[config.mk]
export PLATFORM = ihp-sg13g2
export DESIGN_NAME = ioread_ctrl_flat
export DESIGN_NICKNAME = d
export VERILOG_FILES = /design/src/rtl/ioread_ctrl_if.sv /design/src/rtl/ioread_ctrl.sv /design/src/flat_wrapper.sv
export SDC_FILE = /design/constraint.sdc
export NUM_CORES = 1
export LEC_CHECK = 0
export ABC_AREA = 1
export ABC_CLOCK_PERIOD_IN_PS = 3250
export BUFFER_PORTS_ARGS = -buffer_cell sg13g2_buf_2
export CAP_MARGIN = 20
export CORE_MARGIN = 20
export CORE_UTILIZATION = 55
export CTS_CLUSTER_SIZE = 8
export DETAILED_ROUTE_END_ITERATION = 8
export GPL_TIMING_DRIVEN = 0
export PLACE_DENSITY_LB_ADDON = 0.05
export REMOVE_ABC_BUFFERS = 1
export SKIP_LAST_GASP = 1
export SLEW_MARGIN = 20
export SYNTH_ARGS = -nofsm -noshare
export SYNTH_HDL_FRONTEND = slang
export SYNTH_SLANG_ARGS = --single-unit
[constraint.sdc]
create_clock -name clk -period 3.25 [get_ports clk]
set_input_delay 0 -clock clk [delete_from_list [all_inputs] [get_ports clk]]
set_output_delay 0 -clock clk [all_outputs]
set_load 0.05 [all_outputs]
[src/rtl/ioread_ctrl_if.sv]
// CPU/decoder/peripheral side of the IO read controller, bundled so the
// controller and its environment share one set of signal names.
interface ioread_ctrl_if #(
  parameter int DW = 16
);
  logic          ior;
  logic          switchctrl;
  logic          keyctrl;
  logic          timerctrl;
  logic [DW-1:0] switch_in;
  logic          key_req;
  logic          key_ack;
  logic [DW-1:0] key_rdata;
  logic          timer_req;
  logic          timer_ack;
  logic [DW-1:0] timer_rdata;
  logic [DW-1:0] ioread_data;
  logic          rvalid;
  logic          stall;
  logic          timeout_err;
  logic [1:0]    dbg_state;

  // Environment: CPU strobe, decoder selects, switch levels, peripheral responses.
  modport master (
    output ior, switchctrl, keyctrl, timerctrl, switch_in,
    output key_ack, key_rdata, timer_ack, timer_rdata,
    input  key_req, timer_req, ioread_data, rvalid, stall, timeout_err, dbg_state
  );

  modport slave (
    input  ior, switchctrl, keyctrl, timerctrl, switch_in,
    input  key_ack, key_rdata, timer_ack, timer_rdata,
    output key_req, timer_req, ioread_data, rvalid, stall, timeout_err, dbg_state
  );
endinterface

[src/rtl/ioread_ctrl.sv]
// IO read sequencer: debounced switch reads complete directly; keyboard and
// timer reads run a req/ack handshake with timeout while the CPU is stalled.
//
// Handshake: *_req rises the cycle after the read is accepted and stays high
// until the selected *_ack is sampled high on a rising edge or the timeout
// expires. ack is only observed while req is high, and only from the selected
// device. rvalid is a one-cycle pulse marking the cycle ioread_data changed.
module ioread_ctrl #(
  parameter int DW         = 16,
  parameter int DEB_CYCLES = 20000,
  parameter int TIMEOUT    = 15
) (
  input  logic        clk,
  input  logic        reset,
  ioread_ctrl_if.slave bus
);
  localparam int TW  = $clog2(TIMEOUT + 1);
  localparam int DCW = $clog2(DEB_CYCLES + 1);

  typedef enum logic [1:0] {
    S_IDLE  = 2'd0,
    S_REQ   = 2'd1,
    S_DONE  = 2'd2,
    S_DRAIN = 2'd3
  } state_t;

  state_t          state_q, state_d;
  logic            sel_key_q, sel_key_d;
  logic [TW-1:0]   tcnt_q, tcnt_d;
  logic [DW-1:0]   data_q, data_d;
  logic            rvalid_q, rvalid_d;
  logic            err_q, err_d;

  logic [DW-1:0]   sync1_q, sync2_q, last_q;
  logic [DW-1:0]   stable_q, stable_d;
  logic [DCW-1:0]  dcnt_q, dcnt_d;
  logic [DCW-1:0]  dcnt_inc;

  logic            any_sel;
  logic            ack_sel;
  logic [DW-1:0]   rdata_sel;

  // Switch synchroniser and debounce state
  always_ff @(posedge clk or negedge reset) begin
    if (!reset) begin
      sync1_q  <= '0;
      sync2_q  <= '0;
      last_q   <= '0;
      stable_q <= '0;
      dcnt_q   <= '0;
    end else begin
      sync1_q  <= bus.switch_in;
      sync2_q  <= sync1_q;
      last_q   <= sync2_q;
      stable_q <= stable_d;
      dcnt_q   <= dcnt_d;
    end
  end

  // A fresh change of the synchronised value counts as the first differing cycle.
  always_comb begin
    dcnt_d   = dcnt_q;
    stable_d = stable_q;
    dcnt_inc = (sync2_q != last_q) ? DCW'(1) : dcnt_q + DCW'(1);
    if (sync2_q == stable_q) begin
      dcnt_d = '0;
    end else if (dcnt_inc >= DCW'(DEB_CYCLES)) begin
      stable_d = sync2_q;
      dcnt_d   = '0;
    end else begin
      dcnt_d = dcnt_inc;
    end
  end

  always_ff @(posedge clk or negedge reset) begin
    if (!reset) begin
      state_q   <= S_IDLE;
      sel_key_q <= 1'b0;
      tcnt_q    <= '0;
      data_q    <= '0;
      rvalid_q  <= 1'b0;
      err_q     <= 1'b0;
    end else begin
      state_q   <= state_d;
      sel_key_q <= sel_key_d;
      tcnt_q    <= tcnt_d;
      data_q    <= data_d;
      rvalid_q  <= rvalid_d;
      err_q     <= err_d;
    end
  end

  assign any_sel   = bus.switchctrl | bus.keyctrl | bus.timerctrl;
  assign ack_sel   = sel_key_q ? bus.key_ack : bus.timer_ack;
  assign rdata_sel = sel_key_q ? bus.key_rdata : bus.timer_rdata;

  always_comb begin
    state_d   = state_q;
    sel_key_d = sel_key_q;
    tcnt_d    = tcnt_q;
    data_d    = data_q;
    rvalid_d  = 1'b0;
    err_d     = err_q;
    unique case (state_q)
      S_IDLE: begin
        if (bus.ior && bus.switchctrl) begin
          data_d   = stable_q;
          rvalid_d = 1'b1;
          state_d  = S_DONE;
        end else if (bus.ior && bus.keyctrl) begin
          sel_key_d = 1'b1;
          tcnt_d    = '0;
          state_d   = S_REQ;
        end else if (bus.ior && bus.timerctrl) begin
          sel_key_d = 1'b0;
          tcnt_d    = '0;
          state_d   = S_REQ;
        end
      end
      S_REQ: begin
        // Ack is checked first so an ack on the terminal cycle still wins.
        if (ack_sel) begin
          data_d   = rdata_sel;
          rvalid_d = 1'b1;
          state_d  = S_DONE;
        end else if (tcnt_q == TW'(TIMEOUT - 1)) begin
          data_d   = '1;
          err_d    = 1'b1;
          rvalid_d = 1'b1;
          state_d  = S_DONE;
        end else begin
          tcnt_d = tcnt_q + TW'(1);
        end
      end
      S_DONE: begin
        state_d = bus.ior ? S_DRAIN : S_IDLE;
      end
      S_DRAIN: begin
        if (!bus.ior) state_d = S_IDLE;
      end
      default: state_d = S_IDLE;
    endcase
  end

  assign bus.key_req     = (state_q == S_REQ) &&  sel_key_q;
  assign bus.timer_req   = (state_q == S_REQ) && !sel_key_q;
  // Gated by reset so a CPU still holding ior is released during reset.
  assign bus.stall       = reset && (((state_q == S_IDLE) && bus.ior && any_sel) ||
                                     (state_q == S_REQ));
  assign bus.ioread_data = data_q;
  assign bus.rvalid      = rvalid_q;
  assign bus.timeout_err = err_q;
  assign bus.dbg_state   = state_q;
endmodule

[src/flat_wrapper.sv]
// flat-port wrapper written by rule: the top's interface ports become plain ports
module ioread_ctrl_flat 
#(
  parameter int DW         = 16,
  parameter int DEB_CYCLES = 20000,
  parameter int TIMEOUT    = 15
)
  (clk, reset, bus_ior, bus_switchctrl, bus_keyctrl, bus_timerctrl, bus_switch_in, bus_key_ack, bus_key_rdata, bus_timer_ack, bus_timer_rdata, bus_key_req, bus_timer_req, bus_ioread_data, bus_rvalid, bus_stall, bus_timeout_err, bus_dbg_state);
  ioread_ctrl_if #(.DW(DW)) bus_i ();
  input  logic clk;
  input  logic reset;
  input wire logic [$bits(bus_i.ior)-1:0] bus_ior;
  input wire logic [$bits(bus_i.switchctrl)-1:0] bus_switchctrl;
  input wire logic [$bits(bus_i.keyctrl)-1:0] bus_keyctrl;
  input wire logic [$bits(bus_i.timerctrl)-1:0] bus_timerctrl;
  input wire logic [$bits(bus_i.switch_in)-1:0] bus_switch_in;
  input wire logic [$bits(bus_i.key_ack)-1:0] bus_key_ack;
  input wire logic [$bits(bus_i.key_rdata)-1:0] bus_key_rdata;
  input wire logic [$bits(bus_i.timer_ack)-1:0] bus_timer_ack;
  input wire logic [$bits(bus_i.timer_rdata)-1:0] bus_timer_rdata;
  output wire logic [$bits(bus_i.key_req)-1:0] bus_key_req;
  output wire logic [$bits(bus_i.timer_req)-1:0] bus_timer_req;
  output wire logic [$bits(bus_i.ioread_data)-1:0] bus_ioread_data;
  output wire logic [$bits(bus_i.rvalid)-1:0] bus_rvalid;
  output wire logic [$bits(bus_i.stall)-1:0] bus_stall;
  output wire logic [$bits(bus_i.timeout_err)-1:0] bus_timeout_err;
  output wire logic [$bits(bus_i.dbg_state)-1:0] bus_dbg_state;
  assign bus_i.ior = bus_ior;
  assign bus_i.switchctrl = bus_switchctrl;
  assign bus_i.keyctrl = bus_keyctrl;
  assign bus_i.timerctrl = bus_timerctrl;
  assign bus_i.switch_in = bus_switch_in;
  assign bus_i.key_ack = bus_key_ack;
  assign bus_i.key_rdata = bus_key_rdata;
  assign bus_i.timer_ack = bus_timer_ack;
  assign bus_i.timer_rdata = bus_timer_rdata;
  assign bus_key_req = bus_i.key_req;
  assign bus_timer_req = bus_i.timer_req;
  assign bus_ioread_data = bus_i.ioread_data;
  assign bus_rvalid = bus_i.rvalid;
  assign bus_stall = bus_i.stall;
  assign bus_timeout_err = bus_i.timeout_err;
  assign bus_dbg_state = bus_i.dbg_state;
  ioread_ctrl #(.DW(DW), .DEB_CYCLES(DEB_CYCLES), .TIMEOUT(TIMEOUT)) u_core (.clk(clk), .reset(reset), .bus(bus_i));
endmodule
==> flow_summary_export.csv, run 1 <==
group,metric,value,unit
die,start_util,0.577,
timing,finalHoldViolations,0,
setup_path,critPathMaxFanout,8,
placed_design,place_area,9170,um2
route,wl_metal2,9150,um
setup_path,crit_path_start_kind,"flop",
synthesis,syn_inst,435,
synthesis,syn_avg_cell_area,19.0,um2
power_and_ir_drop,p_sw_frac,0.233,
status,status,"finished with violations",
global_route,grt_overflow,0,
power_and_ir_drop,power_density,330,nW/um2
route,remaining_drc_errors,0,
timing,max_slew_margin,0.906,
synthesis,ys_types,27,
setup_path,criticalPathCategory,"flop to flop",
clock_tree,cts_buffer_depth,2,
die,pin_count,79,
setup_path,end_kind,"flop",
hold_path,hold_class,"input pin to flop",
route,drtIter0Drc,120,
die,die_x,163,um
global_route,grt_usage,0.0781,
setup_path,worstPathCellList,"nand3_1 -> nor2b_2 -> nand4_1 -> nor3_2 -> nand3_1 -> nor2_2 -> nand2_2 -> a21oi_1 -> nand2b_1 -> nand2_2 -> buf_1 -> buf_1 -> nand3_1 -> buf_1 -> nand2_1 -> nand2_1",
clock_tree,cts_made_buffers,17,
route,metal3_length,5560,um
clock_tree,cts.htree.levels,4,
synthesis,yosysSeqAreaShare,0.616,
power_and_ir_drop,p_comb_frac,0.213,
synthesis,yosys_warnings,1,
timing,setup-violations-final,0,
global_route,grt_max_degree,17,
power_and_ir_drop,power.total,3.35,mW
layout,drive_gt1_frac,0.190,
layout,post-route-util,0.707,
route,wirelength,14900,um
setup_path,crit_cells,16,
setup_path,r2r-start,"u_core.dcnt_q[0]",
layout,finalInstanceArea,10100,um2
layout,area_growth,22.7,%
timing,finalCriticalPeriod,2.39,ns
flow_run,max-cap-violations,0,
power_and_ir_drop,power.share.clock,0.202,
setup_path,worst-r2r-setup-slack,0.86,ns
layout,n_antenna_cell,0,
route,viasPerCell,5.71,
setup_path,cp-endpoint,"u_core.stable_q[15]",
power_and_ir_drop,p_int,2.57,mW
timing,worstMarginPinSlew,0.235,ns
setup_path,ff2ff_path_depth,16,
setup_path,path_buf_inv,3,
power_and_ir_drop,peakVddDrop,4.35,mV
timing,fin_skew,0.00265,ns
timing,drv_fanout,1,
layout,fill_cells,664,
timing,drv_slew,0,
die,coreArea,14300,um2
synthesis,synth_seq_cells,104,
global_route,antenna_found_initial,0,
status,violations,"max-fanout violations",
route,drtPass1Iterations,4,
clock_tree,cts.sinks,104,
setup_path,cp_slowest_cell,"nand4_1",
route,drt-wirelength-per-cell,24.8,um
die,die_h,163,um
timing,max_freq,418,MHz
global_route,grt_pass1_vias,3485,
setup_path,cp_top_family,"simple AND/OR/NAND/NOR gates",
die,dieArea,26400,um2
synthesis,syn_area,8270,um2
global_route,grt_pass1_wl,23200,um
clock_tree,clk_pin_slew,0.04,ns
layout,finalNetCount,651,
setup_path,critPathLaunch,"u_core.dcnt_q[0]",
clock_tree,cts_setup_buffers,0,
route,drtAntennaViolNets,0,
power_and_ir_drop,p_leak,327,nW
setup_path,timing.rr.end,"u_core.stable_q[15]",
route,dr_wl_metal4,217,um
placed_design,io_buffers,78,
power_and_ir_drop,p_seq_frac,0.585,
placed_design,globalplace.congestion,0.505,
clock_tree,clockRootBuffer,"buf_4",
layout,multi_input_area,2840,um2
clock_tree,clock_latency,0.34,ns
timing,grt_setup_unrepaired,"no",
layout,seqCellArea,5090,um2
timing,tns,0,ns
die,rows,31,
die,tap-cell-count,0,
setup_path,crit_path_max_incr_delay,0.23,ns
setup_path,required,3.47,ns
placed_design,hpwlAfterDp,11400,um
timing,fin_crit_sh,0.737,
power_and_ir_drop,switchingPower,0.781,mW
route,vias,3434,
clock_tree,cts_tree,"built",
setup_path,crit_arrival,2.61,ns
worst min path at each step:
stage,start,end,slack [ns],cells after the start
floorplan,bus_switch_in[0],u_core.sync1_q[0],0.03,0
global placement,bus_switch_in[15],u_core.sync1_q[15],0.09,1
detailed placement,bus_switch_in[2],u_core.sync1_q[2],0.09,1
CTS,bus_timer_rdata[7],u_core.bus.ioread_data[7],0.001,4
global route,bus_timer_rdata[5],u_core.bus.ioread_data[5],0.006,4
finish,bus_timer_rdata[7],u_core.bus.ioread_data[7],0.01,4
per-stage QoR:
step / setup slack (ns) / cells / hold slack, ns
2_1_floorplan: 1.07 / 421 / 0.0322
3_3_place_gp: 0.573 / 499 / 0.0910
3_5_place_dp: 0.908 / 543 / 0.0911
4_1_cts: 0.865 / 601 / 0.00106
5_1_grt: 0.608 / 601 / 0.00552
6_report: 0.856 / 601 / 0.0148
cells in the mapped netlist:
cell,instances,share of area
dfrbpq_1,104,0.62
xnor2_1,20,0.035
nand3_1,12,0.013
nand3b_1,1,0.0015
nor2_2,3,0.0039
xor2_1,12,0.021
a22oi_1,21,0.028
buf_1,11,0.0097
nor2_1,27,0.024
nand2_1,54,0.047
nor3_1,4,0.0044
a21oi_1,10,0.011
nand2_2,14,0.018
o21ai_1,25,0.027
nand2b_1,19,0.021
nand4_1,20,0.026
nor2b_1,13,0.014
buf_4,1,0.0018
nor2b_2,1,0.0015
and2_1,1,0.0011
nor4_1,3,0.0039
nor3_2,1,0.0020
mux2_1,17,0.037
inv_1,38,0.025
buf_2,1,0.0011
a21o_1,1,0.0015
buf_8,1,0.0029
power groups by stage:
stage / clock network [mW] / registers, mW / logic [mW]
6_report: 0.677 / 1.96 / 0.713
5_1_grt: 0.741 / 1.97 / 0.775
4_1_cts: 0.693 / 1.96 / 0.712
3_5_place_dp: 0 / 1.97 / 0.669
3_3_place_gp: 0 / 2.00 / 0.603
2_1_floorplan: 0 / 2.11 / 0.305
metal layers:
layer | global-route usage | vias up | share of wire
Metal5 | 0 | - | 0
Metal1 | - | 1871 | -
Metal3 | 0.106 | 46 | 0.37
Metal2 | 0.218 | 1517 | 0.61
Metal4 | 0.00156 | 0 | 0.015
cell usage in the layout (no fill, tap or decap), types with 16 or more instances in the layout:
master	netlist	routed
nand2_1	54	54
dfrbpq_1	104	104
dlygate4sd3_1	0	33
mux2_1	17	17
nand2b_1	19	19
nor2_1	27	27
xnor2_1	20	20
buf_8	1	16
nand4_1	20	20
a22oi_1	21	21
buf_2	1	78
o21ai_1	25	25
buf_1	11	44
inv_1	38	46
worst register-to-register path, stage by stage (launching register included):
cell and delay, ns:
dfrbpq_1 0.22, nand3_1 0.16, nor2b_2 0.12, nand4_1 0.23, nor3_2 0.20, nand3_1 0.15, nor2_2 0.10, nand2_2 0.08
a21oi_1 0.09, nand2b_1 0.10, nand2_2 0.06, buf_1 0.11, buf_1 0.19, nand3_1 0.14, buf_1 0.21, nand2_1 0.07
nand2_1 0.05
final cells by class:
type / instances / share of cell area
clock buffers: 17 / 0.0386
clock inverters: 8 / 0.00429
repair buffers: 155 / 0.154
inverters: 38 / 0.0204
flip-flops and latches: 104 / 0.502
multi-input cells: 279 / 0.280
state kept, by name, indices dropped and copies added (netlist names):
register                flops
u_core.dcnt_q              15
u_core.bus.timeout_err      1
u_core.last_q              16
u_core.sync1_q             16
u_core.sync2_q             16
u_core.bus.ioread_data     16
u_core.sel_key_q            1
u_core.tcnt_q               4
u_core.bus.dbg_state        2
u_core.bus.rvalid           1
u_core.stable_q            16
cell families after synthesis:
group	Yosys count	synth area share
AND/OR/NAND/NOR	173	0.183
flip-flops	104	0.616
AO/OA/AOI/OAI	57	0.0675
buffers and inverters	52	0.0404
XOR/XNOR	32	0.0562
multiplexers	17	0.0373
repair_timing:
item | CTS | global route
hold buffers | 33 | 0
hold endpoints to repair | 31 | 0
resized for setup | 0 | 0
Note: power is estimated with default switching activity, not from simulation.
==> run 2: changes to the inputs <==
--- a/config.mk
+++ b/config.mk
@@ -6,11 +6,11 @@
 export NUM_CORES = 1
 export LEC_CHECK = 0
 export ABC_AREA = 1
-export ABC_CLOCK_PERIOD_IN_PS = 3250
+export ABC_CLOCK_PERIOD_IN_PS = 2050
 export BUFFER_PORTS_ARGS = -buffer_cell sg13g2_buf_2
 export CAP_MARGIN = 20
 export CORE_MARGIN = 20
-export CORE_UTILIZATION = 55
+export CORE_UTILIZATION = 50
 export CTS_CLUSTER_SIZE = 8
 export DETAILED_ROUTE_END_ITERATION = 8
 export GPL_TIMING_DRIVEN = 0
==> constraint.sdc (replaced) <==
create_clock -name clk -period 2.05 [get_ports clk]
set_input_delay 0 -clock clk [delete_from_list [all_inputs] [get_ports clk]]
set_output_delay 0 -clock clk [all_outputs]
set_load 0.05 [all_outputs]
==> run 2 against run 1 <==
Against the previous run: the run still ends with max-fanout violations unresolved; sequential share of layout area shrank 0.92 points; largest power group unchanged; wire length shrank 1.6%; total power grew 59%; critical endpoint is now u_core.stable_q[2]; clock power grew 61%.
==> flow_summary_export.csv, run 2 (synthesis results as in run 1) <==
group,metric,value,unit
clock_tree,cts.sinks,104,
clock_tree,clk_pin_slew,0.04,ns
setup_path,cp_slowest_cell,"dfrbpq_2",
route,wirelength,14700,um
global_route,grt_usage,0.0700,
route,drtAntennaViolNets,0,
layout,area_growth,25.4,%
die,pin_count,79,
timing,fin_skew,0.00631,ns
placed_design,hpwlAfterDp,10900,um
route,wl_metal2,7530,um
placed_design,dp_cells,544,
clock_tree,clockRootBuffer,"buf_4",
timing,worstMarginPinSlew,0.255,ns
die,dieArea,28400,um2
setup_path,crit_path_max_incr_delay,0.19,ns
route,drtPass1Iterations,4,
power_and_ir_drop,p_leak,426,nW
clock_tree,cts.htree.levels,4,
placed_design,io_buffers,78,
die,die_x,169,um
route,viasPerCell,5.56,
timing,fin_crit_sh,0.949,
layout,post-route-util,0.649,
layout,n_antenna_cell,0,
setup_path,criticalPathCategory,"flop to flop",
flow_run,max-cap-violations,0,
global_route,grt_max_degree,17,
route,vias,3437,
setup_path,crit_path_start_kind,"flop",
route,dr_wl_metal4,219,um
setup_path,required,2.27,ns
power_and_ir_drop,peakVddDrop,5.82,mV
layout,final_common_cell,"dfrbpq_1",
timing,drv_fanout,1,
layout,drive_gt1_frac,0.222,
global_route,grt_pass1_vias,3627,
setup_path,cp_common_cell,"nand3_1",
timing,finalCriticalPeriod,1.95,ns
timing,finalHoldViolations,0,
die,die_h,169,um
timing,max_freq,514,MHz
status,status,"finished with violations",
die,coreArea,16000,um2
hold_path,hold_class,"input pin to flop",
clock_tree,cts_tree,"built",
clock_tree,cts_made_buffers,17,
setup_path,crit_arrival,2.16,ns
timing,max_slew_margin,0.898,
global_route,grt_overflow,0,
route,remaining_drc_errors,0,
setup_path,worst-r2r-setup-slack,0.10,ns
setup_path,critPathMaxFanout,8,
setup_path,end_kind,"flop",
route,metal3_length,6940,um
placed_design,globalplace.congestion,0.518,
die,rows,33,
route,drtIter0Drc,114,
layout,layout_common_cells,"95 x dfrbpq_1, 81 x buf_2, 54 x nand2_1, 54 x buf_1, 46 x inv_1",
timing,grt_setup_unrepaired,"yes",
layout,finalNetCount,668,
layout,fin_cells,618,
route,drt-wirelength-per-cell,23.8,um
die,start_util,0.517,
setup_path,worstPathCellList,"nand3_1 -> nor2b_2 -> nand4_1 -> nor3_2 -> nand3_1 -> buf_1 -> buf_1 -> nand2_1 -> nand3_1 -> nor2_2 -> nor2_2 -> nand2_2 -> buf_8 -> nand3_1 -> buf_4 -> nand2_1 -> nand2_1",
clock_tree,clock_latency,0.34,ns
global_route,antenna_found_initial,0,
status,violations,"max-fanout violations",
die,tap-cell-count,0,
timing,setup-violations-final,0,
global_route,grt_pass1_wl,22700,um
clock_tree,cts_buffer_depth,2,
power_and_ir_drop,power_density,513,nW/um2
timing,drv_slew,0,
-- run 2: cell count changes in the layout (fill, tap and decap cells not counted), sizes merged --
cell         delta
dlygate4sd3     -1
buf            +18
-- run 2: worst max-delay path: cells and delay by family, from the launching register on --
family / cells / cell delay, ns
and+or+nand+nor: 13 / 1.24
buffers and inverters: 4 / 0.39
DFF: 1 / 0.19
-- run 2: area by class of cell --
type / instances / area [um2]
Clock buffer: 17 / 392
Timing Repair Buffer: 172 / 1750
Sequential cell: 104 / 5110
Fill cell: 752 / 5620
Inverter: 38 / 207
Clock inverter: 8 / 43.5
Multi-Input combinational cell: 279 / 2860
-- run 2: metal layers --
metal	vias to the layer above	share of wire	track usage
Metal5	-	0	0
Metal2	1494	0.51	0.166
Metal3	51	0.47	0.119
Metal1	1892	-	-
Metal4	0	0.015	0
-- run 2: path summary, 6_finish.rpt --
kind                                startpoint                          to  cells past startpoint
max in group asynchronous                reset          u_core.sync1_q[10]                      5
max                           u_core.dcnt_q[0]          u_core.stable_q[2]                     17
min                        bus_timer_rdata[12]  u_core.bus.ioread_data[12]                      4
min in group asynchronous                reset          u_core.stable_q[1]                      3
min reg2reg                 u_core.sync1_q[10]          u_core.sync2_q[10]                      0
max reg2reg                   u_core.dcnt_q[0]          u_core.stable_q[2]                     17
-- run 2: metrics by stage --
stage	area, um2	hold WS, ns	setup TNS [ns]	setup slack (ns)	total power [mW]
2_1_floorplan	8140	0.0322	-1.87	-0.132	3.83
3_3_place_gp	8850	0.0907	-11.94	-0.617	4.13
3_5_place_dp	9180	0.0910	-7.14	-0.307	4.18
4_1_cts	10300	0.00276	0	0.0270	5.33
5_1_grt	10400	0.0138	-0.619	-0.0558	5.52
6_report	10400	0.0107	0	0.104	5.31
-- run 2: what timing repair did --
action,in CTS,in global routing
setup endpoints to repair,37,39
hold buffers,32,0
gates resized for setup,15,18
pin swaps,4,6
endpoints found under the hold margin,29,0
setup buffers,10,10
-- run 2: power by group --
group / internal (mW) / switching, mW
Clock: 0.601 / 0.487
Combinational: 0.465 / 0.659
Sequential: 3.01 / 0.0909
Total: 4.08 / 1.24
==> run 3: changes to the inputs <==
--- a/config.mk
+++ b/config.mk
@@ -6,14 +6,14 @@
 export NUM_CORES = 1
 export LEC_CHECK = 0
 export ABC_AREA = 1
-export ABC_CLOCK_PERIOD_IN_PS = 2050
+export ABC_CLOCK_PERIOD_IN_PS = 1600
 export BUFFER_PORTS_ARGS = -buffer_cell sg13g2_buf_2
 export CAP_MARGIN = 20
 export CORE_MARGIN = 20
 export CORE_UTILIZATION = 50
 export CTS_CLUSTER_SIZE = 8
 export DETAILED_ROUTE_END_ITERATION = 8
-export GPL_TIMING_DRIVEN = 0
+export MAX_ROUTING_LAYER = Metal4
 export PLACE_DENSITY_LB_ADDON = 0.05
 export REMOVE_ABC_BUFFERS = 1
 export SKIP_LAST_GASP = 1
==> constraint.sdc (replaced) <==
create_clock -name clk -period 1.6 [get_ports clk]
set_input_delay 0 -clock clk [delete_from_list [all_inputs] [get_ports clk]]
set_output_delay 0 -clock clk [all_outputs]
set_load 0.05 [all_outputs]
==> run 3 against run 2 <==
Against the previous run: largest cell class unchanged; sequential power increased by 28%; flip-flop and latch count unchanged; critical endpoint is now u_core.dcnt_q[2]; critical path type unchanged; register-to-register slack got worse by 0.41 ns; the run ends with max-fanout violations, negative setup slack unresolved; clock power increased by 28%; sequential share of layout area decreased by 1.9 points; final cell count increased by 7.9%; cell area increased by 3.8%; first-iteration DRC count decreased by 15%; setup slack got worse by 0.41 ns; largest power group unchanged.
==> flow_summary_export.csv, run 3 (synthesis results as in run 1) <==
group,metric,value,unit
timing,setup-violations-final,31,
timing,max_slew_margin,0.899,
setup_path,ff2ff_path_depth,24,
route,drtIter0Drc,97,
power_and_ir_drop,p_leak,403,nW
die,die_x,169,um
power_and_ir_drop,switchingPower,1.57,mW
status,violations,"max-fanout violations, negative setup slack",
setup_path,end_kind,"flop",
timing,fin_skew,0.00574,ns
clock_tree,clock_latency,0.34,ns
clock_tree,cts_buffer_depth,2,
global_route,grt_use_metal3,0.116,
hold_path,hold_end,"u_core.bus.ioread_data[14]",
global_route,antenna_found_initial,0,
global_route,grt_use_metal4,0,
power_and_ir_drop,p_seq_frac,0.586,
clock_tree,cts_made_buffers,17,
timing,grt_setup_unrepaired,"yes",
layout,finalNetCount,717,
setup_path,required,1.82,ns
placed_design,io_buffers,78,
clock_tree,clockRootBuffer,"buf_4",
timing,tns,-3.87,ns
die,coreArea,16000,um2
global_route,grt_usage,0.0994,
route,drt-wirelength-per-cell,22.5,um
layout,final_common_cell,"dfrbpq_1",
route,drtPass1Iterations,4,
route,wirelength,15000,um
power_and_ir_drop,p_int,5.19,mW
timing,finalHoldViolations,0,
setup_path,cp_common_cell,"buf_1",
setup_path,criticalPathCategory,"flop to flop",
timing,finalWorstSetupSlack,-0.304,ns
timing,fin_crit_sh,1.19,
clock_tree,cts.sinks,104,
global_route,grt_overflow,0,
power_and_ir_drop,power.share.clock,0.206,
power_and_ir_drop,power.total,6.76,mW
setup_path,worst-r2r-setup-slack,-0.30,ns
setup_path,crit_path_max_incr_delay,0.19,ns
timing,worst_hold_slack,0.0142,ns
hold_path,holdPathStages,4,
setup_path,worstPathCellList,"buf_1 -> buf_1 -> buf_1 -> buf_1 -> buf_1 -> buf_1 -> buf_1 -> buf_1 -> buf_1 -> buf_1 -> buf_1 -> buf_1 -> buf_1 -> buf_1 -> buf_1 -> buf_1 -> buf_1 -> buf_1 -> buf_1 -> buf_1 -> buf_1 -> a21oi_1 -> nor2b_1 -> nor2b_1",
timing,max_freq,525,MHz
clock_tree,cts_tree,"built",
die,die_h,169,um
placed_design,globalplace.congestion,0.639,
setup_path,r2r-start,"u_core.dcnt_q[2]",
layout,drive_gt1_frac,0.225,
hold_path,hold_start,"bus_timer_rdata[14]",
power_and_ir_drop,power_density,628,nW/um2
die,tap-cell-count,0,
die,dieArea,28400,um2
timing,finalCriticalPeriod,1.90,ns
timing,drv_fanout,1,
power_and_ir_drop,p_sw_frac,0.232,
placed_design,hpwlAfterDp,11200,um
power_and_ir_drop,peakVddDrop,14.7,mV
timing,worstMarginPinSlew,0.253,ns
setup_path,crit_path_start_kind,"flop",
global_route,grt_pass1_wl,23400,um
layout,fill_cells,753,
setup_path,cp_slowest_cell,"dfrbpq_2",
setup_path,critPathMaxFanout,2,
hold_path,hold_class,"input pin to flop",
global_route,metal2_usage,0.176,
route,viasPerCell,5.37,
die,rows,33,
layout,area_growth,30.2,%
clock_tree,cts.htree.levels,4,
clock_tree,clk_pin_slew,0.04,ns
layout,n_antenna_cell,0,
setup_path,crit_arrival,2.12,ns
timing,drv_slew,0,
setup_path,timing.rr.end,"u_core.dcnt_q[2]",
flow_run,max-cap-violations,0,
status,status,"finished with violations",
route,vias,3582,
global_route,busiest_layer,"Metal2",
die,pin_count,79,
global_route,grt_max_degree,17,
route,remaining_drc_errors,0,
global_route,grt_pass1_vias,3750,
power_and_ir_drop,p_comb_frac,0.208,
die,start_util,0.517,
route,drtAntennaViolNets,0,
layout,layout_common_cells,"101 x dfrbpq_1, 98 x buf_1, 88 x buf_2",
[run 3: changes by cell type in the layout (fill, tap and decap cells not counted), moves of 2 or more]
cell / change
nand2_1: -5
buf_1: +44
a21oi_1: -2
a21oi_2: +2
nor2b_1: -2
nand2_2: +5
nor2_1: -2
nor2b_2: +2
nor2_2: +2
dfrbpq_2: -6
dfrbpq_1: +6
buf_2: +7
dlygate4sd3_1: -2
[run 3: what timing repair did]
| item | in CTS | in global routing |
|---|---|---|
| endpoints found under the hold margin | 30 | 0 |
| endpoints found under the setup margin | 31 | 46 |
| hold buffers | 30 | 0 |
| resized for setup | 12 | 14 |
| pin swaps | 12 | 6 |
| setup buffers | 4 | 28 |
[run 3: layer usage]
layer | up-vias | wire [um]
Metal4 | 0 | 301
Metal2 | 1536 | 7960
Metal5 | - | 0
Metal1 | 1990 | -
Metal3 | 56 | 6710
[run 3: area by class of cell]
type / instances / area, um2 / share of cell area
clock inverter: 8 / 43.5 / 0.00404
sequential: 104 / 5100 / 0.474
clock buffer: 17 / 392 / 0.0364
multi-input combinational: 279 / 2920 / 0.271
timing repair buffer: 221 / 2110 / 0.196
inverter: 38 / 207 / 0.0192
[run 3: how the worst max path moves through the flow]
stage / start / end / cells past startpoint
2_1_floorplan: u_core.dcnt_q[0] / u_core.stable_q[0] / 13
3_3_place_gp: u_core.dcnt_q[1] / u_core.stable_q[4] / 14
3_5_place_dp: u_core.dcnt_q[1] / u_core.stable_q[8] / 13
4_1_cts: u_core.dcnt_q[2] / u_core.stable_q[15] / 14
5_1_grt: u_core.dcnt_q[2] / u_core.dcnt_q[2] / 24
6_report: u_core.dcnt_q[2] / u_core.dcnt_q[2] / 24
[run 3: power by group through the flow]
| stage | Combinational [mW] | Sequential, mW | Clock, mW |
|---|---|---|---|
| finish | 1.41 | 3.97 | 1.39 |
| global placement | 1.32 | 4.00 | 0 |
| global route | 1.53 | 3.99 | 1.52 |
| CTS | 1.41 | 3.97 | 1.43 |
| floorplan | 0.619 | 4.29 | 0 |
| detailed placement | 1.35 | 4.00 | 0 |
[run 3: through the flow]
stage                     instance area, um2   util  instances  setup slack [ns]
after floorplan                         8140      -        421            -0.582
after global placement                  9490  0.593        581           -0.0982
after detailed placement                9490  0.593        581            -0.145
after CTS                              10500  0.656        640            -0.135
after global routing                   10800  0.673        667            -0.447
final                                  10800  0.673        667            -0.304
[run 3: critical path: cells and delay by family, from the launching register on]
family | cells | cell delay [ns]
DFF | 1 | 0.19
buffers and inverters | 21 | 1.40
AOI/OAI and AO/OA | 1 | 0.04
and+or+nand+nor | 2 | 0.15
